==> src/rtl/refill_pkg.sv <==
// Shared definitions for the cache/DDR line refill engine: FSM encoding,
// burst length width and a constant-evaluable log2 helper.
package refill_pkg;

    typedef enum logic [2:0] {
        IDLE    = 3'd0,
        WB_REQ  = 3'd1,
        WB_DATA = 3'd2,
        RF_REQ  = 3'd3,
        RF_DATA = 3'd4,
        DONE    = 3'd5
    } state_e;

    localparam int BURST_LEN_W = 10;

    function automatic int clog2(input int value);
        int r;
        for (r = 0; (1 << r) < value; r++) begin
        end
        return r;
    endfunction

endpackage

==> src/rtl/cache_ddr_refill_engine_if.sv <==
// Burst request/data bus between the refill engine (master) and the DDR
// burst controller (slave).
interface cache_ddr_refill_engine_if #(
    parameter int DDR_DATA_WIDTH = 128,
    parameter int DDR_ADDR_WIDTH = 28
);
    import refill_pkg::*;

    logic                      rd_burst_req;
    logic [BURST_LEN_W-1:0]    rd_burst_len;
    logic [DDR_ADDR_WIDTH-1:0] rd_burst_addr;
    logic                      rd_burst_data_valid;
    logic [DDR_DATA_WIDTH-1:0] rd_burst_data;
    logic                      rd_burst_finish;
    logic                      wr_burst_req;
    logic [BURST_LEN_W-1:0]    wr_burst_len;
    logic [DDR_ADDR_WIDTH-1:0] wr_burst_addr;
    logic                      wr_burst_data_req;
    logic [DDR_DATA_WIDTH-1:0] wr_burst_data;
    logic                      wr_burst_finish;

    modport master (
        output rd_burst_req, rd_burst_len, rd_burst_addr,
        input  rd_burst_data_valid, rd_burst_data, rd_burst_finish,
        output wr_burst_req, wr_burst_len, wr_burst_addr,
        input  wr_burst_data_req,
        output wr_burst_data,
        input  wr_burst_finish
    );

    modport slave (
        input  rd_burst_req, rd_burst_len, rd_burst_addr,
        output rd_burst_data_valid, rd_burst_data, rd_burst_finish,
        input  wr_burst_req, wr_burst_len, wr_burst_addr,
        output wr_burst_data_req,
        input  wr_burst_data,
        output wr_burst_finish
    );

endinterface

==> src/rtl/refill_beat_counter.sv <==
// Beat counter for one line transfer: index, "next increment wraps" flag and
// a sticky full flag once LINE_BEATS increments have been taken.
module refill_beat_counter
    import refill_pkg::*;
#(
    parameter int LINE_BEATS = 8,
    parameter int IDX_W      = clog2(LINE_BEATS)
) (
    input  logic             clk,
    input  logic             rst,
    input  logic             clr,
    input  logic             inc,
    output logic [IDX_W-1:0] count,
    output logic             wrap,
    output logic             full
);

    logic [IDX_W-1:0] count_q;
    logic             full_q;

    assign count = count_q;
    assign full  = full_q;
    assign wrap  = !full_q && (count_q == IDX_W'(LINE_BEATS - 1));

    // Increments are dropped once full so the index never re-walks the line.
    always_ff @(posedge clk or negedge rst) begin
        if (!rst) begin
            count_q <= '0;
            full_q  <= 1'b0;
        end else if (clr) begin
            count_q <= '0;
            full_q  <= 1'b0;
        end else if (inc && !full_q) begin
            count_q <= count_q + IDX_W'(1);
            if (wrap) full_q <= 1'b1;
        end
    end

endmodule

==> src/rtl/cache_ddr_refill_engine.sv <==
// Cache line refill engine: optional dirty-victim write-back burst followed
// by a line fetch burst. Optional perf counters under REFILL_PERF_CNT_EN.
module cache_ddr_refill_engine
    import refill_pkg::*;
#(
    parameter int DDR_DATA_WIDTH = 128,
    parameter int DDR_ADDR_WIDTH = 28,
    parameter int LINE_BEATS     = 8,
    parameter int ADDR_STRIDE    = 8,
    localparam int IDX_W         = clog2(LINE_BEATS)
) (
    input  logic                      clk,
    input  logic                      rst,
    input  logic                      ddr_ready,
    input  logic                      miss_req,
    input  logic [DDR_ADDR_WIDTH-1:0] miss_line_addr,
    input  logic                      miss_dirty,
    input  logic [DDR_ADDR_WIDTH-1:0] victim_line_addr,
    output logic                      miss_ack,
    output logic                      refill_done,
    output logic                      busy,
    output logic                      err,
    output logic                      cache_rd_en,
    output logic [IDX_W-1:0]          cache_rd_idx,
    input  logic [DDR_DATA_WIDTH-1:0] cache_rd_data,
    output logic                      cache_wr_en,
    output logic [IDX_W-1:0]          cache_wr_idx,
    output logic [DDR_DATA_WIDTH-1:0] cache_wr_data,
`ifdef REFILL_PERF_CNT_EN
    output logic [31:0]               perf_refills,
    output logic [31:0]               perf_writebacks,
    output logic [31:0]               perf_busy_cycles,
`endif
    cache_ddr_refill_engine_if.master ddr
);

    localparam logic [DDR_ADDR_WIDTH-1:0] LINE_MASK =
        ~DDR_ADDR_WIDTH'(LINE_BEATS * ADDR_STRIDE - 1);

    state_e                    state_q, state_d;
    logic [DDR_ADDR_WIDTH-1:0] line_addr_q, victim_addr_q;
    logic                      err_q, err_set;
    logic                      rd_pend_q;
    logic [DDR_DATA_WIDTH-1:0] wr_hold_q;
    logic                      rd_req, wr_req, cnt_clr, wb_inc, rf_inc;
    logic                      wb_wrap, wb_full, rf_wrap, rf_full;

    refill_beat_counter #(.LINE_BEATS(LINE_BEATS), .IDX_W(IDX_W)) u_wb_cnt (
        .clk(clk), .rst(rst), .clr(cnt_clr), .inc(wb_inc),
        .count(cache_rd_idx), .wrap(wb_wrap), .full(wb_full)
    );

    refill_beat_counter #(.LINE_BEATS(LINE_BEATS), .IDX_W(IDX_W)) u_rf_cnt (
        .clk(clk), .rst(rst), .clr(cnt_clr), .inc(rf_inc),
        .count(cache_wr_idx), .wrap(rf_wrap), .full(rf_full)
    );

    always_comb begin
        state_d     = state_q;
        miss_ack    = 1'b0;
        refill_done = 1'b0;
        cache_rd_en = 1'b0;
        cache_wr_en = 1'b0;
        rd_req      = 1'b0;
        wr_req      = 1'b0;
        wb_inc      = 1'b0;
        rf_inc      = 1'b0;
        cnt_clr     = 1'b0;
        err_set     = 1'b0;
        case (state_q)
            IDLE: begin
                if (miss_req && ddr_ready) begin
                    miss_ack = 1'b1;
                    state_d  = miss_dirty ? WB_REQ : RF_REQ;
                end
            end
            WB_REQ: begin
                if (ddr_ready) begin
                    wr_req  = 1'b1;
                    state_d = WB_DATA;
                end
            end
            WB_DATA: begin
                if (ddr.wr_burst_data_req) begin
                    if (wb_full) err_set = 1'b1;
                    else begin
                        cache_rd_en = 1'b1;
                        wb_inc      = 1'b1;
                    end
                end
                if (ddr.wr_burst_finish) begin
                    state_d = RF_REQ;
                    if (!(wb_full || (wb_inc && wb_wrap))) err_set = 1'b1;
                end
            end
            RF_REQ: begin
                if (ddr_ready) begin
                    rd_req  = 1'b1;
                    state_d = RF_DATA;
                end
            end
            RF_DATA: begin
                // A beat arriving with finish is written before the transition.
                if (ddr.rd_burst_data_valid) begin
                    if (rf_full) err_set = 1'b1;
                    else begin
                        cache_wr_en = 1'b1;
                        rf_inc      = 1'b1;
                    end
                end
                if (ddr.rd_burst_finish) begin
                    state_d = DONE;
                    if (!(rf_full || (rf_inc && rf_wrap))) err_set = 1'b1;
                end
            end
            DONE: begin
                refill_done = 1'b1;
                cnt_clr     = 1'b1;
                state_d     = IDLE;
            end
            default: state_d = IDLE;
        endcase
        if (state_q != RF_DATA && (ddr.rd_burst_data_valid || ddr.rd_burst_finish))
            err_set = 1'b1;
        if (state_q != WB_DATA && (ddr.wr_burst_data_req || ddr.wr_burst_finish))
            err_set = 1'b1;
    end

    always_ff @(posedge clk or negedge rst) begin
        if (!rst) begin
            state_q       <= IDLE;
            line_addr_q   <= '0;
            victim_addr_q <= '0;
            err_q         <= 1'b0;
            rd_pend_q     <= 1'b0;
            wr_hold_q     <= '0;
        end else begin
            state_q   <= state_d;
            rd_pend_q <= cache_rd_en;
            if (rd_pend_q) wr_hold_q <= cache_rd_data;
            if (miss_ack) begin
                line_addr_q   <= miss_line_addr & LINE_MASK;
                victim_addr_q <= victim_line_addr & LINE_MASK;
                err_q         <= 1'b0;
            end
            if (err_set) err_q <= 1'b1;
        end
    end

    assign busy              = (state_q != IDLE);
    assign err               = err_q;
    assign cache_wr_data     = cache_wr_en ? ddr.rd_burst_data : '0;
    assign ddr.rd_burst_req  = rd_req;
    assign ddr.rd_burst_len  = BURST_LEN_W'(LINE_BEATS);
    assign ddr.rd_burst_addr = line_addr_q;
    assign ddr.wr_burst_req  = wr_req;
    assign ddr.wr_burst_len  = BURST_LEN_W'(LINE_BEATS);
    assign ddr.wr_burst_addr = victim_addr_q;
    // RAM word is forwarded in the cycle it returns, then held through stalls.
    assign ddr.wr_burst_data = rd_pend_q ? cache_rd_data : wr_hold_q;

`ifdef REFILL_PERF_CNT_EN
    function automatic logic [31:0] sat_inc(input logic [31:0] v);
        return (&v) ? v : v + 32'd1;
    endfunction

    always_ff @(posedge clk or negedge rst) begin
        if (!rst) begin
            perf_refills     <= '0;
            perf_writebacks  <= '0;
            perf_busy_cycles <= '0;
        end else begin
            if (refill_done) perf_refills <= sat_inc(perf_refills);
            if (state_q == WB_DATA && ddr.wr_burst_finish)
                perf_writebacks <= sat_inc(perf_writebacks);
            if (busy) perf_busy_cycles <= sat_inc(perf_busy_cycles);
        end
    end
`endif

endmodule

==> src/flat_wrapper.sv <==
// flat-port wrapper written by rule: the top's interface ports become plain ports
module cache_ddr_refill_engine_flat import refill_pkg::*;
#(
    parameter int DDR_DATA_WIDTH = 128,
    parameter int DDR_ADDR_WIDTH = 28,
    parameter int LINE_BEATS     = 8,
    parameter int ADDR_STRIDE    = 8,
    localparam int IDX_W         = clog2(LINE_BEATS)
)
  (clk, rst, ddr_ready, miss_req, miss_line_addr, miss_dirty, victim_line_addr, miss_ack, refill_done, busy, err, cache_rd_en, cache_rd_idx, cache_rd_data, cache_wr_en, cache_wr_idx, cache_wr_data, ddr_rd_burst_req, ddr_rd_burst_len, ddr_rd_burst_addr, ddr_rd_burst_data_valid, ddr_rd_burst_data, ddr_rd_burst_finish, ddr_wr_burst_req, ddr_wr_burst_len, ddr_wr_burst_addr, ddr_wr_burst_data_req, ddr_wr_burst_data, ddr_wr_burst_finish);
  cache_ddr_refill_engine_if #(.DDR_DATA_WIDTH(DDR_DATA_WIDTH), .DDR_ADDR_WIDTH(DDR_ADDR_WIDTH)) ddr_i ();
  input  logic clk;
  input  logic rst;
  input  logic ddr_ready;
  input  logic miss_req;
  input  logic [DDR_ADDR_WIDTH-1:0] miss_line_addr;
  input  logic miss_dirty;
  input  logic [DDR_ADDR_WIDTH-1:0] victim_line_addr;
  output logic miss_ack;
  output logic refill_done;
  output logic busy;
  output logic err;
  output logic cache_rd_en;
  output logic [IDX_W-1:0] cache_rd_idx;
  input  logic [DDR_DATA_WIDTH-1:0] cache_rd_data;
  output logic cache_wr_en;
  output logic [IDX_W-1:0] cache_wr_idx;
  output logic [DDR_DATA_WIDTH-1:0] cache_wr_data;
  output wire logic [$bits(ddr_i.rd_burst_req)-1:0] ddr_rd_burst_req;
  output wire logic [$bits(ddr_i.rd_burst_len)-1:0] ddr_rd_burst_len;
  output wire logic [$bits(ddr_i.rd_burst_addr)-1:0] ddr_rd_burst_addr;
  input wire logic [$bits(ddr_i.rd_burst_data_valid)-1:0] ddr_rd_burst_data_valid;
  input wire logic [$bits(ddr_i.rd_burst_data)-1:0] ddr_rd_burst_data;
  input wire logic [$bits(ddr_i.rd_burst_finish)-1:0] ddr_rd_burst_finish;
  output wire logic [$bits(ddr_i.wr_burst_req)-1:0] ddr_wr_burst_req;
  output wire logic [$bits(ddr_i.wr_burst_len)-1:0] ddr_wr_burst_len;
  output wire logic [$bits(ddr_i.wr_burst_addr)-1:0] ddr_wr_burst_addr;
  input wire logic [$bits(ddr_i.wr_burst_data_req)-1:0] ddr_wr_burst_data_req;
  output wire logic [$bits(ddr_i.wr_burst_data)-1:0] ddr_wr_burst_data;
  input wire logic [$bits(ddr_i.wr_burst_finish)-1:0] ddr_wr_burst_finish;
  assign ddr_rd_burst_req = ddr_i.rd_burst_req;
  assign ddr_rd_burst_len = ddr_i.rd_burst_len;
  assign ddr_rd_burst_addr = ddr_i.rd_burst_addr;
  assign ddr_i.rd_burst_data_valid = ddr_rd_burst_data_valid;
  assign ddr_i.rd_burst_data = ddr_rd_burst_data;
  assign ddr_i.rd_burst_finish = ddr_rd_burst_finish;
  assign ddr_wr_burst_req = ddr_i.wr_burst_req;
  assign ddr_wr_burst_len = ddr_i.wr_burst_len;
  assign ddr_wr_burst_addr = ddr_i.wr_burst_addr;
  assign ddr_i.wr_burst_data_req = ddr_wr_burst_data_req;
  assign ddr_wr_burst_data = ddr_i.wr_burst_data;
  assign ddr_i.wr_burst_finish = ddr_wr_burst_finish;
  cache_ddr_refill_engine #(.DDR_DATA_WIDTH(DDR_DATA_WIDTH), .DDR_ADDR_WIDTH(DDR_ADDR_WIDTH), .LINE_BEATS(LINE_BEATS), .ADDR_STRIDE(ADDR_STRIDE)) u_core (.clk(clk), .rst(rst), .ddr_ready(ddr_ready), .miss_req(miss_req), .miss_line_addr(miss_line_addr), .miss_dirty(miss_dirty), .victim_line_addr(victim_line_addr), .miss_ack(miss_ack), .refill_done(refill_done), .busy(busy), .err(err), .cache_rd_en(cache_rd_en), .cache_rd_idx(cache_rd_idx), .cache_rd_data(cache_rd_data), .cache_wr_en(cache_wr_en), .cache_wr_idx(cache_wr_idx), .cache_wr_data(cache_wr_data), .ddr(ddr_i));
endmodule
==> config.mk <==
export PLATFORM = asap7
export DESIGN_NAME = cache_ddr_refill_engine_flat
export DESIGN_NICKNAME = d
export VERILOG_FILES = /design/src/rtl/refill_pkg.sv /design/src/rtl/cache_ddr_refill_engine_if.sv /design/src/rtl/refill_beat_counter.sv /design/src/rtl/cache_ddr_refill_engine.sv /design/src/flat_wrapper.sv
export SDC_FILE = /design/constraint.sdc
export NUM_CORES = 1
export LEC_CHECK = 0
export CAP_MARGIN = 20
export CORE_MARGIN = 2.5
export CORE_UTILIZATION = 35
export CORNER = BC
export DETAILED_ROUTE_END_ITERATION = 12
export DONT_BUFFER_PORTS = 1
export GPL_ROUTABILITY_DRIVEN = 0
export PLACE_DENSITY = 0.59
export SYNTH_ARGS = -nofsm -noshare
export SYNTH_HDL_FRONTEND = slang
export SYNTH_SLANG_ARGS = --single-unit
export TNS_END_PERCENT = 50
==> constraint.sdc <==
# times in ps, capacitances in fF
create_clock -name clk -period 420 [get_ports clk]
set_input_delay 84 -clock clk [delete_from_list [all_inputs] [get_ports clk]]
set_output_delay 84 -clock clk [all_outputs]
set_load 1 [all_outputs]
==> asap7_excerpts/config.mk <==
# Some lines of asap7/config.mk
# A value set with ?= is a default, which the design's own settings replace.
export DONT_USE_CELLS          = *x1p*_ASAP7* *xp*_ASAP7*
export DONT_USE_CELLS          += SDF* ICG*
export PLACE_DENSITY ?= 0.60
export MIN_ROUTING_LAYER       ?= M2
export MIN_CLK_ROUTING_LAYER   ?= M4
export MAX_ROUTING_LAYER       ?= M7
==> asap7_excerpts/tech.lef <==
# Some lines of asap7/lef/asap7_tech_1x_201209.lef
LAYER M2
  TYPE ROUTING ;
  DIRECTION HORIZONTAL ;
  WIDTH 0.018 ;
  PITCH 0.045 0.036 ;
END M2
LAYER M3
  TYPE ROUTING ;
  DIRECTION VERTICAL ;
  PITCH 0.036 ;
  WIDTH 0.018 ;
END M3
LAYER M4
  TYPE ROUTING ;
  DIRECTION HORIZONTAL ;
  PITCH 0.048 ;
  WIDTH 0.024 ;
END M4
LAYER M5
  TYPE ROUTING ;
  DIRECTION VERTICAL ;
  PITCH 0.048 ;
  WIDTH 0.024 ;
END M5
LAYER M6
  TYPE ROUTING ;
  DIRECTION HORIZONTAL ;
  PITCH 0.064 ;
  WIDTH 0.032 ;
END M6
LAYER M7
  TYPE ROUTING ;
  DIRECTION VERTICAL ;
  PITCH 0.064 ;
  WIDTH 0.032 ;
  TYPE ROUTING ;
  DIRECTION VERTICAL ;
END M7
# Some lines of asap7/lef/asap7sc7p5t_28_R_1x_220121a.lef
SITE asap7sc7p5t
  CLASS CORE ;
  SIZE 0.054 BY 0.270 ;
END asap7sc7p5t
==> asap7_excerpts/setRC.tcl <==
# Some lines of asap7/setRC.tcl
# Resistance in kohm and capacitance in fF, per um of wire. Final timing uses extracted values instead.
set_layer_rc -layer M2 -resistance 4.62311E-02 -capacitance 1.84542E-01
set_layer_rc -layer M3 -resistance 3.63251E-02 -capacitance 1.53955E-01
set_layer_rc -layer M4 -resistance 2.03083E-02 -capacitance 1.89434E-01
set_layer_rc -layer M5 -resistance 1.93005E-02 -capacitance 1.71593E-01
set_layer_rc -layer M6 -resistance 1.18619E-02 -capacitance 1.76146E-01
set_layer_rc -layer M7 -resistance 1.25311E-02 -capacitance 1.47030E-01
set_wire_rc -signal -resistance 3.23151E-02 -capacitance 1.73323E-01
set_wire_rc -clock -resistance 5.13971E-02 -capacitance 1.44549E-01
==> asap7_excerpts/cells.lib <==
/* Excerpt of the cell library that the flow read, with its values unchanged. It holds, for a
   selection of cell families, the type with the most instances after synthesis (run 1). Some cells
   of the worst setup path after layout (run 1) are included. Delay tables are given for some arcs
   of that path. Further tables are examples, with their first few index points only. Units and
   nominal conditions, the same in each file, are given once. Other cells, attributes and tables are
   omitted. */
/* asap7/lib/NLDM/asap7sc7p5t_INVBUF_RVT_FF_nldm_220122.lib.gz */
library (asap7sc7p5t_INVBUF_RVT_FF_nldm_211120) {
  delay_model : table_lookup;
  capacitive_load_unit (1,ff);
  leakage_power_unit : "1pW";
  time_unit : "1ps";
  voltage_unit : "1V";
  input_threshold_pct_fall : 50;
  input_threshold_pct_rise : 50;
  nom_temperature : 0;
  nom_voltage : 0.77;
  output_threshold_pct_fall : 50;
  output_threshold_pct_rise : 50;
  slew_lower_threshold_pct_fall : 10;
  slew_lower_threshold_pct_rise : 10;
  slew_upper_threshold_pct_fall : 90;
  slew_upper_threshold_pct_rise : 90;
  operating_conditions (PVT_0P77V_0C) {
    process : 1;
    temperature : 0;
    voltage : 0.77;
  }
  lu_table_template (delay_template_7x7_x1) {
    variable_1 : input_net_transition;
    variable_2 : total_output_net_capacitance;
  }
  cell (BUFx2_ASAP7_75t_R) {
    area : 0.0729;
    leakage_power () {
      value : 86.9786;
    }
    pin (Y) {
      direction : output;
      function : "A";
    }
    pin (A) {
      direction : input;
      capacitance : 0.577042;
    }
  }
  cell (BUFx6f_ASAP7_75t_R) {
    area : 0.1458;
    pin (Y) {
      direction : output;
      function : "A";
      timing () {
        related_pin : "A";
        timing_sense : positive_unate;
        timing_type : combinational;
        cell_rise (delay_template_7x7_x1) {
          index_1 ("5, 10, 20, 40, 80, 160, 320");
          index_2 ("2.88, 5.76, 11.52, 23.04, 46.08, 92.16, 184.32");
          values ( \
            "11.1796, 12.8783, 15.8158, 21.211, 31.6714, 52.4367, 93.878", \
            "12.7552, 14.4453, 17.3573, 22.7503, 33.1754, 54.0266, 95.4381", \
            "15.2904, 17.0001, 19.9247, 25.3504, 35.7968, 56.5456, 97.9057", \
            "18.7636, 20.5212, 23.5191, 28.9429, 39.4394, 60.216, 101.649", \
            "23.2679, 25.1298, 28.2278, 33.6601, 44.03, 64.9119, 106.453", \
            "28.7549, 30.8306, 34.1025, 39.6278, 50.11, 70.8639, 112.367", \
            "34.8474, 37.2272, 40.9109, 46.8083, 57.3144, 77.7961, 119.399" \
          );
        }
      }
    }
    pin (A) {
      direction : input;
      capacitance : 1.33316;
    }
  }
}
/* asap7/lib/NLDM/asap7sc7p5t_OA_RVT_FF_nldm_211120.lib.gz */
library (asap7sc7p5t_OA_RVT_FF_nldm_211120) {
  cell (OA21x2_ASAP7_75t_R) {
    area : 0.10206;
    leakage_power () {
      value : 118.393;
    }
    pin (Y) {
      direction : output;
      function : "(A1 * B) + (A2 * B)";
    }
    pin (A1) {
      direction : input;
      capacitance : 0.618357;
    }
    pin (A2) {
      direction : input;
      capacitance : 0.64849;
    }
    pin (B) {
      direction : input;
      capacitance : 0.636321;
    }
  }
}
/* asap7/lib/NLDM/asap7sc7p5t_SIMPLE_RVT_FF_nldm_211120.lib.gz */
library (asap7sc7p5t_SIMPLE_RVT_FF_nldm_250407) {
  lu_table_template (delay_template_7x7) {
    variable_1 : input_net_transition;
    variable_2 : total_output_net_capacitance;
  }
  cell (AND2x2_ASAP7_75t_R) {
    area : 0.08748;
    cell_leakage_power : 91.3895;
    leakage_power () {
      value : 91.3895;
    }
    pin (Y) {
      direction : output;
      function : "(A * B)";
      timing () {
        related_pin : "B";
        timing_sense : positive_unate;
        timing_type : combinational;
        cell_rise (delay_template_7x7) {
          index_1 ("5, 10, 20, 40, 80, 160, 320");
          index_2 ("1.44, 2.88, 5.76, 11.52, 23.04, 46.08, 92.16");
          values ( \
            "14.5526, 17.064, 21.3821, 29.3052, 44.6323, 75.0805, 135.871", \
            "16.0074, 18.5079, 22.8394, 30.7643, 46.0984, 76.553, 137.348", \
            "18.674, 21.1732, 25.5252, 33.439, 48.7714, 79.2408, 140.036", \
            "22.2, 24.7497, 29.1523, 37.1895, 52.5519, 83.0027, 143.811", \
            "26.787, 29.3834, 33.8191, 41.8233, 57.2419, 87.7866, 148.593", \
            "32.2677, 35.0826, 39.6322, 47.6557, 62.9111, 93.4601, 154.605", \
            "38.3376, 41.5458, 46.4652, 54.6509, 69.957, 100.328, 161.188" \
          );
        }
      }
    }
    pin (A) {
      direction : input;
      capacitance : 0.565527;
    }
    pin (B) {
      direction : input;
      capacitance : 0.577011;
    }
  }
  cell (NAND2x1_ASAP7_75t_R) {
    area : 0.08748;
    cell_leakage_power : 73.0228;
    leakage_power () {
      value : 73.0228;
    }
    pin (Y) {
      direction : output;
      function : "(!A) + (!B)";
    }
    pin (A) {
      direction : input;
      capacitance : 1.07898;
    }
    pin (B) {
      direction : input;
      capacitance : 1.08055;
    }
  }
}
/* asap7/lib/NLDM/asap7sc7p5t_SEQ_RVT_FF_nldm_220123.lib */
library (asap7sc7p5t_SEQ_RVT_FF_nldm_220123) {
  lu_table_template (delay_template_7x7) {
    variable_1 : input_net_transition;
    variable_2 : total_output_net_capacitance;
  }
  power_lut_template (passive_power_template_7x1) {
    variable_1 : input_transition_time;
  }
  cell (DFFASRHQNx1_ASAP7_75t_R) {
    area : 0.37908;
    leakage_power () {
      value : 190.671;
    }
    pin (QN) {
      direction : output;
      function : "IQN";
      timing () {
        related_pin : "CLK";
        timing_sense : non_unate;
        timing_type : rising_edge;
        cell_fall (delay_template_7x7) {
          index_1 ("5, 10, 20, 40, 80, 160, 320");
          index_2 ("0.72, 1.44, 2.88, 5.76, 11.52, 23.04, 46.08");
          values ( \
            "36.5224, 40.4407, 46.7566, 56.3899, 71.9257, 99.6584, 153.253", \
            "38.0546, 41.9779, 48.2945, 57.9249, 73.4601, 101.169, 154.744", \
            "40.8568, 44.7739, 51.0991, 60.73, 76.2625, 103.966, 157.508", \
            "45.0069, 48.9207, 55.2367, 64.8754, 80.4174, 108.155, 161.747", \
            "50.5199, 54.4289, 60.7485, 70.3828, 85.9414, 113.695, 167.257", \
            "57.7569, 61.6462, 67.9493, 77.5765, 93.1119, 120.851, 174.49", \
            "66.8251, 70.6945, 76.9778, 86.5942, 102.135, 129.85, 183.41" \
          );
        }
      }
    }
    pin (CLK) {
      direction : input;
      capacitance : 0.503152;
      internal_power () {
        when : "(!D * !RESETN * !SETN * !QN)";
        rise_power (passive_power_template_7x1) {
          index_1 ("5, 10");
          values ( \
            "0.3345, 0.32966" \
          );
        }
      }
    }
    pin (D) {
      direction : input;
      capacitance : 0.623429;
    }
    pin (RESETN) {
      direction : input;
      capacitance : 0.802909;
    }
    pin (SETN) {
      direction : input;
      capacitance : 1.16446;
    }
    ff (IQN,IQNN) {
      clear : "!SETN";
      clocked_on : "CLK";
      next_state : "!D";
      preset : "!RESETN";
    }
  }
}
Cells and area after synthesis (run 1), for the excerpt's cell types
{"cell": "DFFASRHQNx1", "n": 185, "area_um2": 70.130}
{"cell": "AND2x2", "n": 173, "area_um2": 15.134}
{"cell": "NAND2x1", "n": 132, "area_um2": 11.547}
{"cell": "OA21x2", "n": 125, "area_um2": 12.758}
{"cell": "BUFx2", "n": 79, "area_um2": 5.759}
{"cell": "BUFx6f", "n": 4, "area_um2": 0.583}
{"cell": "types not in the excerpt (26)", "n": 158, "area_um2": 12.918}
{"cell": "all cells", "n": 856, "area_um2": 128.829}

Slew, load and delay along the final worst setup path (run 1)
Loads are pin plus wire capacitance. Wire resistance can move a delay away from a plain table lookup.
{"block": "layout_launch", "kind": "register to output", "launch_clock_arrival_ps": 65.3}
{"cell": "DFFASRHQNx1", "arc": "CLK to QN", "edges": "rise to fall", "input_wire_delay_ps": 0.0, "in_slew_ps": 15.9, "fanout": 12, "load_fF": 9.11, "cell_delay_ps": 67.6, "t_out_ps": 132.8}
{"cell": "INVx1", "arc": "A to Y", "edges": "fall to rise", "input_wire_delay_ps": 1.8, "in_slew_ps": 60.5, "fanout": 5, "load_fF": 4.47, "cell_delay_ps": 31.0, "t_out_ps": 165.7}
{"cell": "AND5x2", "arc": "A to Y", "edges": "rise to rise", "input_wire_delay_ps": 0.4, "in_slew_ps": 41.6, "fanout": 28, "load_fF": 19.93, "cell_delay_ps": 55.6, "t_out_ps": 221.6}
{"cell": "BUFx6f", "arc": "A to Y", "edges": "rise to rise", "input_wire_delay_ps": 4.9, "in_slew_ps": 73.2, "fanout": 62, "load_fF": 41.00, "cell_delay_ps": 31.7, "t_out_ps": 258.2}
{"cell": "AND2x2", "arc": "B to Y", "edges": "rise to rise", "input_wire_delay_ps": 21.2, "in_slew_ps": 80.2, "fanout": 1, "load_fF": 1.69, "cell_delay_ps": 27.2, "t_out_ps": 306.6}
{"block": "layout_path_end", "arrival_ps": 306.9, "t_required_ps": 336.0, "setup_slack_ps": 29.1}

==> impl_metrics.tcl, run 1 <==
set metrics [dict create \
    ys_warn_count 1 \
    viasPerCell 7.47 \
    cts_made_buffers 17 \
    clock_latency_ps 65 \
    num_vias 8706 \
    core-area_um2 361 \
    syn_avg_cell_area_um2 0.151 \
    setup_viol 0 \
    dp_hpwl_mm 4.14 \
    layout_commonest_cell "TIEHIx1" \
    cts_resized 0 \
    track_usage 0.0938 \
    max_freq_mhz 2560 \
    ys_async_sr_fraction 1.00 \
    p_per_area_mw_per_mm2 21100 \
    synth_area_leaders "DFFASRHQNx1 (54%), AND2x2 (12%), OA21x2 (9.9%), NAND2x1 (9.0%), BUFx2 (4.5%)" \
    syn_to_final_growth_pct 10.6 \
    drtPass1Iterations 4 \
    fin_nets 1334 \
    syn_area_um2 129 \
    wl_per_cell_um 4.13 \
    cp_data_arrival_time_ps 307 \
    max-slew-margin-rel 0.270 \
    final_cell_mix "TIEHIx1 (187), DFFASRHQNx1 (185), AND2x2 (173)" \
    cts_root_buf "BUFx4" \
    overflow 0 \
    fin_skew_ps 4.49 \
    ir_drop_v 0.00424 \
    power_mw 3.00 \
    critical_path_peak_fanout 62 \
    start_util 0.357 \
    clkTransAtPathRegs_ps 16 \
    dieWidth_um 24.2 \
    ctsHoldBuffers 0 \
    die_h_um 24.2 \
    status "complete, no violations" \
    num_rows 70 \
    drv_cap 0 \
    start_kind "flop" \
    grt_pass1_vias 7771 \
    synth_cell_types 32 \
    cts-htree-levels 4 \
    drc 0 \
    fin_util 0.394 \
    drive_gt1_frac 0.382 \
    clk_path_buf_depth 2 \
    drt-total-wl_mm 4.81 \
    post-route-period-util 0.931 \
    initialDrtViolationCount 266 \
    synth_top_area_frac 0.544 \
    end_kind "output port" \
    cts_sinks 185 \
    postCtsSetupBuffers 0 \
    criticalPathCategory "reg -> out" \
    port_buffers 0 \
    synth_cells 856 \
    synth_ff_type "DFFASRHQNx1" \
    n_antenna_cell 0 \
    finalMaxSlewViolations 0 \
    required_ps 336 \
    synth-seq-area-share 0.544 \
    synth_area_leader_cell "DFFASRHQNx1" \
    hold_viol_final 0 \
    io_pins 667 \
    fin_crit_ps 391 \
    ant_nets 0 \
    grt_pass1_wl_mm 6.31 \
    rsz0062_at_grt "false" \
    tns_ps 0 \
    fillers 1763 \
    fp.dieArea_um2 585 \
    hold_class "in -> async" \
    ys_seq_elements 185 \
    whs_ps 3.19 \
    cts_tree "built" \
    reg2regPathDepth 5 \
    grt_max_degree 186 \
    worst_pin_slew_ps 234 \
    leakage_nw 67.9 \
]
-- final timing paths --
| check | from | end | slack [ps] |
|---|---|---|---|
| hold reg to reg | u_core.wr_hold_q[14] | u_core.wr_hold_q[14] | 39 |
| max in group asynchronous | rst | u_core.ddr.rd_burst_addr[14] | 345 |
| min in group clk | cache_rd_data[14] | u_core.wr_hold_q[14] | 18 |
| setup reg to reg | u_core.state_q[2] | u_core.u_rf_cnt.count[1] | 158 |
| hold / removal | rst | u_core.wr_hold_q[92] | 3 |
| setup / recovery | u_core.state_q[2] | cache_wr_data[35] | 29 |
-- stage by stage --
step	std cells	cell area (um^2)	setup slack [ps]
after detailed placement	1134	137	109
after global routing	1166	142	15.8
final	1166	142	29.1
after CTS	1166	142	36.4
after floorplan	1071	138	155
after global placement	1134	137	112
-- Yosys cell counts, types with 6 or more instances --
| master | count |
|---|---|
| BUFx2 | 79 |
| AO21x1 | 11 |
| OR2x2 | 6 |
| OAI21x1 | 8 |
| AO21x2 | 36 |
| AND2x2 | 173 |
| AND3x1 | 7 |
| NAND2x1 | 132 |
| INVx1 | 59 |
| OA21x2 | 125 |
| DFFASRHQNx1 | 185 |
-- cells by family (layout without fill, tap and decap cells) --
logic type             count (synthesis)  after routing  share of synthesized area
other                                  2            217                   0.000679
AND/OR/NAND/NOR                      332            332                      0.228
buffers and inverters                147            102                     0.0738
flip-flops                           185            185                      0.544
AO/OA/AOI/OAI                        187            187                      0.149
XOR/XNOR                               3              3                    0.00373
-- area by class of cell --
class | count | area (um^2) | area share
Sequential cell | 185 | 70.1 | 0.492
Multi-Input combinational cell | 522 | 49.3 | 0.346
Tie cell | 217 | 9.49 | 0.0666
Tap cell | 140 | 4.08 | 0.0287
Clock buffer | 19 | 3.67 | 0.0258
Inverter | 61 | 2.73 | 0.0191
Clock inverter | 13 | 2.11 | 0.0148
Timing Repair Buffer | 9 | 0.962 | 0.00675
-- flip-flops by register name (all words and copies together), names as in the netlist --
signal	cells
u_core.ddr.wr_burst_addr	22
u_core.rd_pend_q	1
u_core.u_rf_cnt.full	1
u_core.state_q	3
u_core.err	1
u_core.u_rf_cnt.count	3
u_core.ddr.rd_burst_addr	22
u_core.u_wb_cnt.full	1
u_core.wr_hold_q	128
u_core.u_wb_cnt.count	3
-- power breakdown --
part / total [mW] / internal (mW) / switching, mW
clock: 0.541 / 0.267 / 0.274
sequential: 1.31 / 1.16 / 0.154
combinational: 1.15 / 0.517 / 0.631
total: 3.00 / 1.94 / 1.06
-- metal layers --
metal,share of wire,wire length [um],GRT usage
M6,0.0015,7,0.00124
M7,0,0,0
M5,0.14,685,0.0757
M4,0.26,1280,0.134
M3,0.33,1580,0.130
M2,0.26,1260,0.142
-- critical path, stage by stage (launching register included) --
cell	delay, ps
DFFASRHQNx1	68
INVx1	31
AND5x2	56
BUFx6f	32
AND2x2	27
Note: power is estimated with default switching activity, not from simulation.
==> run 2, diff against run 1 <==
HOLD_SLACK_MARGIN = 10.0   (was not set)
==> run 2 against run 1 <==
- power rose by 0.46%
- maximum frequency barely moved
- design area rose by 0.38%
- utilization rose by 0.15 points
- clock skew barely moved
- setup slack barely moved
- critical path depth did not move
- first-iteration DRC count fell by 16%
- hold slack improved by 15 ps
- clock power barely moved
- combinational power barely moved
- die area did not move
- critical path type unchanged
- largest power group unchanged
==> impl_metrics.tcl, run 2 (synthesized netlist as in run 1, its figures left out) <==
set metrics [dict create \
    ir_drop_v 0.00424 \
    fin_skew_ps 4.54 \
    grtUsagem3 0.130 \
    overflow 0 \
    max_freq_mhz 2560 \
    hold_class "in -> reg" \
    drive_gt1_frac 0.384 \
    end_kind "output port" \
    status "complete, no violations" \
    seq_area_um2 70.1 \
    syn_to_final_growth_pct 11.0 \
    cts_made_buffers 17 \
    num_vias 8738 \
    fp.dieArea_um2 585 \
    fillers 1763 \
    finalMaxSlewViolations 0 \
    crit_path_start "u_core.state_q[2]" \
    grt_pass1_vias 7763 \
    viasPerCell 7.47 \
    n_antenna_cell 0 \
    cts-htree-levels 4 \
    holdPathEnd "u_core.wr_hold_q[14]" \
    drc 0 \
    cts_tree "built" \
    clock_latency_ps 65 \
    criticalPathCategory "reg -> out" \
    rsz0062_at_grt "false" \
    post-route-period-util 0.931 \
    fin_crit_ps 391 \
    hold_viol_final 0 \
    holdCritStartpoint "cache_rd_data[14]" \
    num_rows 70 \
    r2r_setup_slack_ps 158 \
    wl_per_cell_um 4.15 \
    cts_resized 0 \
    reg2regPathDepth 5 \
    worst_pin_slew_ps 318 \
    dp_hpwl_mm 4.14 \
    hold_depth 2 \
    cts_sinks 185 \
    cp_data_arrival_time_ps 307 \
    r2r_end "u_core.u_rf_cnt.count[1]" \
    layout_commonest_cell "TIEHIx1" \
    cts_root_buf "BUFx4" \
    port_buffers 0 \
    grt_max_degree 128 \
    start_util 0.357 \
    fin_nets 1338 \
    dieWidth_um 24.2 \
    leakage_nw 68.3 \
    postCtsSetupBuffers 0 \
    grt_pass1_wl_mm 6.34 \
    top_register "u_core.wr_hold_q" \
    initialDrtViolationCount 224 \
    start_kind "flop" \
    die_h_um 24.2 \
    core-area_um2 361 \
    multiInputGateArea_um2 49.3 \
    grt_use_m4 0.133 \
    required_ps 336 \
    drtPass1Iterations 4 \
    ant_nets 0 \
    critical_path_peak_fanout 43 \
    tns_ps 0 \
    clk_path_buf_depth 2 \
    io_pins 667 \
    p_per_area_mw_per_mm2 21100 \
    drv_cap 0 \
    largest_reg_flops 128 \
    clkTransAtPathRegs_ps 18 \
    track_usage 0.0943 \
    power_mw 3.01 \
    setup_viol 0 \
    grtUsagem2 0.144 \
    worstReg2RegStart "u_core.state_q[2]" \
    grt-busiest-layer "M2" \
    final_cell_mix "TIEHIx1 (187), DFFASRHQNx1 (185), AND2x2 (173)" \
    drt-total-wl_mm 4.85 \
    max-slew-margin-rel 0.00626 \
]
run 2: cell types whose count changed in the layout (fill, tap and decap cells not counted):
cell     before  now
BUFx16f       0    1
BUFx2         1    4
run 2: stage by stage:
step	instances	cell area [um^2]	utilization	worst slack [ps]	hold WS, ps
finish	1170	143	0.396	29.2	18.0
floorplan	1071	138	-	155	36.9
global placement	1134	137	0.378	112	39.0
detailed placement	1134	137	0.378	109	39.4
CTS	1168	143	0.395	36.4	11.7
global route	1170	143	0.396	15.8	13.1
run 2: power breakdown:
| group | switching [mW] | internal (mW) |
|---|---|---|
| sequential | 0.154 | 1.16 |
| clock | 0.273 | 0.267 |
| combinational | 0.644 | 0.519 |
| total | 1.07 | 1.94 |
run 2: per-layer routing:
| metal | wire length, um | share of wire | up-vias |
|---|---|---|---|
| M7 | 0 | 0 | - |
| M6 | 7 | 0.0014 | 4 |
| M5 | 702 | 0.14 | 6 |
| M4 | 1280 | 0.26 | 409 |
| M3 | 1580 | 0.33 | 1061 |
| M2 | 1280 | 0.26 | 4501 |
| M1 | - | - | 2757 |
run 2: how the worst max path moves through the flow:
stage | end | slack [ps]
after CTS | cache_wr_data[104] | 36
final | cache_wr_data[104] | 29
after floorplan | cache_wr_data[100] | 155
after global placement | cache_wr_data[104] | 112
after detailed placement | cache_wr_data[53] | 109
after global routing | cache_wr_data[104] | 16
run 2: layout make-up:
class	instances	area share
Multi-Input combinational cell	522	0.345
Sequential cell	185	0.490
Clock buffer	19	0.0257
Inverter	61	0.0191
Clock inverter	13	0.0148
Timing Repair Buffer	13	0.0105
Tap cell	140	0.0285
Tie cell	217	0.0664
run 2: worst max-delay path: stages, from the launching register on:
cell and delay [ps]:
DFFASRHQNx1 68, INVx1 31, AND5x2 55, BUFx3 45, AND2x2 27
run 2: repair_timing:
item                       4_1_cts  5_1_grt
hold endpoints to repair        39       29
setup endpoints to repair        0        0
hold buffers                     2        1
==> run 3, diff against run 2 <==
CTS_BUF_LIST = BUFx8_ASAP7_75t_R   (was not set)
clock period = 390 ps   (was 420 ps; I/O delays follow)
==> run 3 against run 2 <==
- register-to-register slack lost 3 ps
- global-route usage is essentially flat
- design area shrank 0.88%
- power grew 4.6%
- via count shrank 1.1%
- clock-buffer cell count shrank 2
- clock power shrank 5.9%
- sequential power grew 8%
- die area is the same
- hold slack lost 1.6 ps
- sequential share of layout area grew 0.43 points
- routed wire length shrank 0.37%
- critical path type unchanged
- critical endpoint is now cache_wr_data[21]
- largest power group unchanged
==> impl_metrics.tcl, run 3 (synthesized netlist as in run 1, its figures left out) <==
set metrics [dict create \
    status "complete, no violations" \
    tns_ps 0 \
    layout_commonest_cell "TIEHIx1" \
    ir_drop_v 0.00432 \
    drtPass1Iterations 4 \
    ant_nets 0 \
    start_util 0.357 \
    cts_root_buf "BUFx8" \
    cts_tree "built" \
    m2Wirelength_mm 1.20 \
    fp.dieArea_um2 585 \
    n_antenna_cell 0 \
    viasPerCell 7.42 \
    setup_viol 0 \
    whs_ps 16.4 \
    die_h_um 24.2 \
    max_freq_mhz 2830 \
    dp_hpwl_mm 4.16 \
    final_cell_mix "TIEHIx1 (187), DFFASRHQNx1 (185), AND2x2 (173)" \
    io_pins 667 \
    leakage_nw 66.8 \
    post-route-period-util 0.905 \
    drc 0 \
    worst_pin_slew_ps 277 \
    largest_reg_flops 128 \
    cts-htree-levels 4 \
    start_kind "flop" \
    ctsHoldBuffers 0 \
    clkTransAtPathRegs_ps 15 \
    fin_nets 1333 \
    final_area_um2 142 \
    num_vias 8643 \
    wl_per_cell_um 4.15 \
    cts_sinks 185 \
    fin_util 0.392 \
    route.m3.wl_mm 1.55 \
    power_mw 3.15 \
    dpl-instance-area_um2 137 \
    route.m4.wl_mm 1.31 \
    clk_path_buf_depth 2 \
    fin_crit_ps 353 \
    overflow 0 \
    port_buffers 0 \
    end_kind "output port" \
    rsz0062_at_grt "false" \
    core-area_um2 361 \
    drt-total-wl_mm 4.84 \
    max-slew-margin-rel 0.134 \
    criticalPathCategory "reg -> out" \
    track_usage 0.0943 \
    finalMaxSlewViolations 0 \
    grt_pass1_vias 7850 \
    top_register "u_core.wr_hold_q" \
    cp_data_arrival_time_ps 275 \
    initialDrtViolationCount 263 \
    critical_path_peak_fanout 53 \
    cts_made_buffers 17 \
    num_rows 70 \
    postCtsSetupBuffers 0 \
    required_ps 312 \
    cts_resized 0 \
    drv_cap 0 \
    p_per_area_mw_per_mm2 22200 \
    drive_gt1_frac 0.380 \
    grt_max_degree 186 \
    fin_skew_ps 3.97 \
    clock_latency_ps 50 \
    dieWidth_um 24.2 \
    hold_class "in -> async" \
    syn_to_final_growth_pct 10.0 \
    hold_viol_final 0 \
    grt_pass1_wl_mm 6.37 \
]
[run 3: cell count changes in the layout (fill, tap and decap cells not counted)]
cell | before | now
BUFx10 | 16 | 0
BUFx12 | 1 | 0
BUFx16f | 1 | 0
BUFx2 | 4 | 0
BUFx4 | 1 | 0
BUFx6f | 3 | 2
BUFx8 | 0 | 17
CKINVDCx5p33 | 3 | 2
CKINVDCx6p67 | 1 | 2
INVx1 | 59 | 60
INVx2 | 1 | 2
[run 3: metal layers]
metal | track usage | vias to the layer above
M1 | - | 2747
M3 | 0.127 | 1073
M4 | 0.136 | 408
M7 | 0 | -
M2 | 0.140 | 4401
M5 | 0.0836 | 10
M6 | 0.00166 | 4
[run 3: cell type report]
cell class	instances	area, um^2
inverters	61	2.73
well taps	140	4.08
clock buffers	17	2.97
repair buffers	8	0.816
clock inverters	15	2.25
flip-flops and latches	185	70.1
multi-input cells	522	49.3
tie cells	217	9.49
fillers	1684	220
[run 3: worst max-delay path, stage by stage (launching register included)]
cell,delay [ps]
DFFASRHQNx1,67
INVx1,31
AND5x2,40
BUFx3,43
AND2x2,28
[run 3: path summary, 6_finish.rpt]
check,startpoint,end,slack [ps],cells after the start
max in group asynchronous,rst,u_core.ddr.wr_burst_addr[25],296,0
setup / recovery,u_core.state_q[2],cache_wr_data[21],37,4
hold reg to reg,u_core.wr_hold_q[86],u_core.wr_hold_q[86],40,1
setup reg to reg,u_core.state_q[2],u_core.u_rf_cnt.count[0],156,5
min in group clk,cache_rd_data[67],u_core.wr_hold_q[67],29,2
hold / removal,rst,u_core.wr_hold_q[71],16,0
[run 3: through the flow]
stage               instances  setup slack [ps]
floorplan                1071               137
global placement         1133              97.3
detailed placement       1133              93.7
CTS                      1165              37.4
global route             1165              20.8
finish                   1165              37.1
[run 3: power by group]
| group | switching [mW] | internal (mW) | total, mW | leakage (nW) |
|---|---|---|---|---|
| clock | 0.285 | 0.224 | 0.508 | 3.66 |
| combinational | 0.676 | 0.555 | 1.23 | 41.1 |
| sequential | 0.168 | 1.24 | 1.41 | 22.0 |
| total | 1.13 | 2.02 | 3.15 | 66.8 |
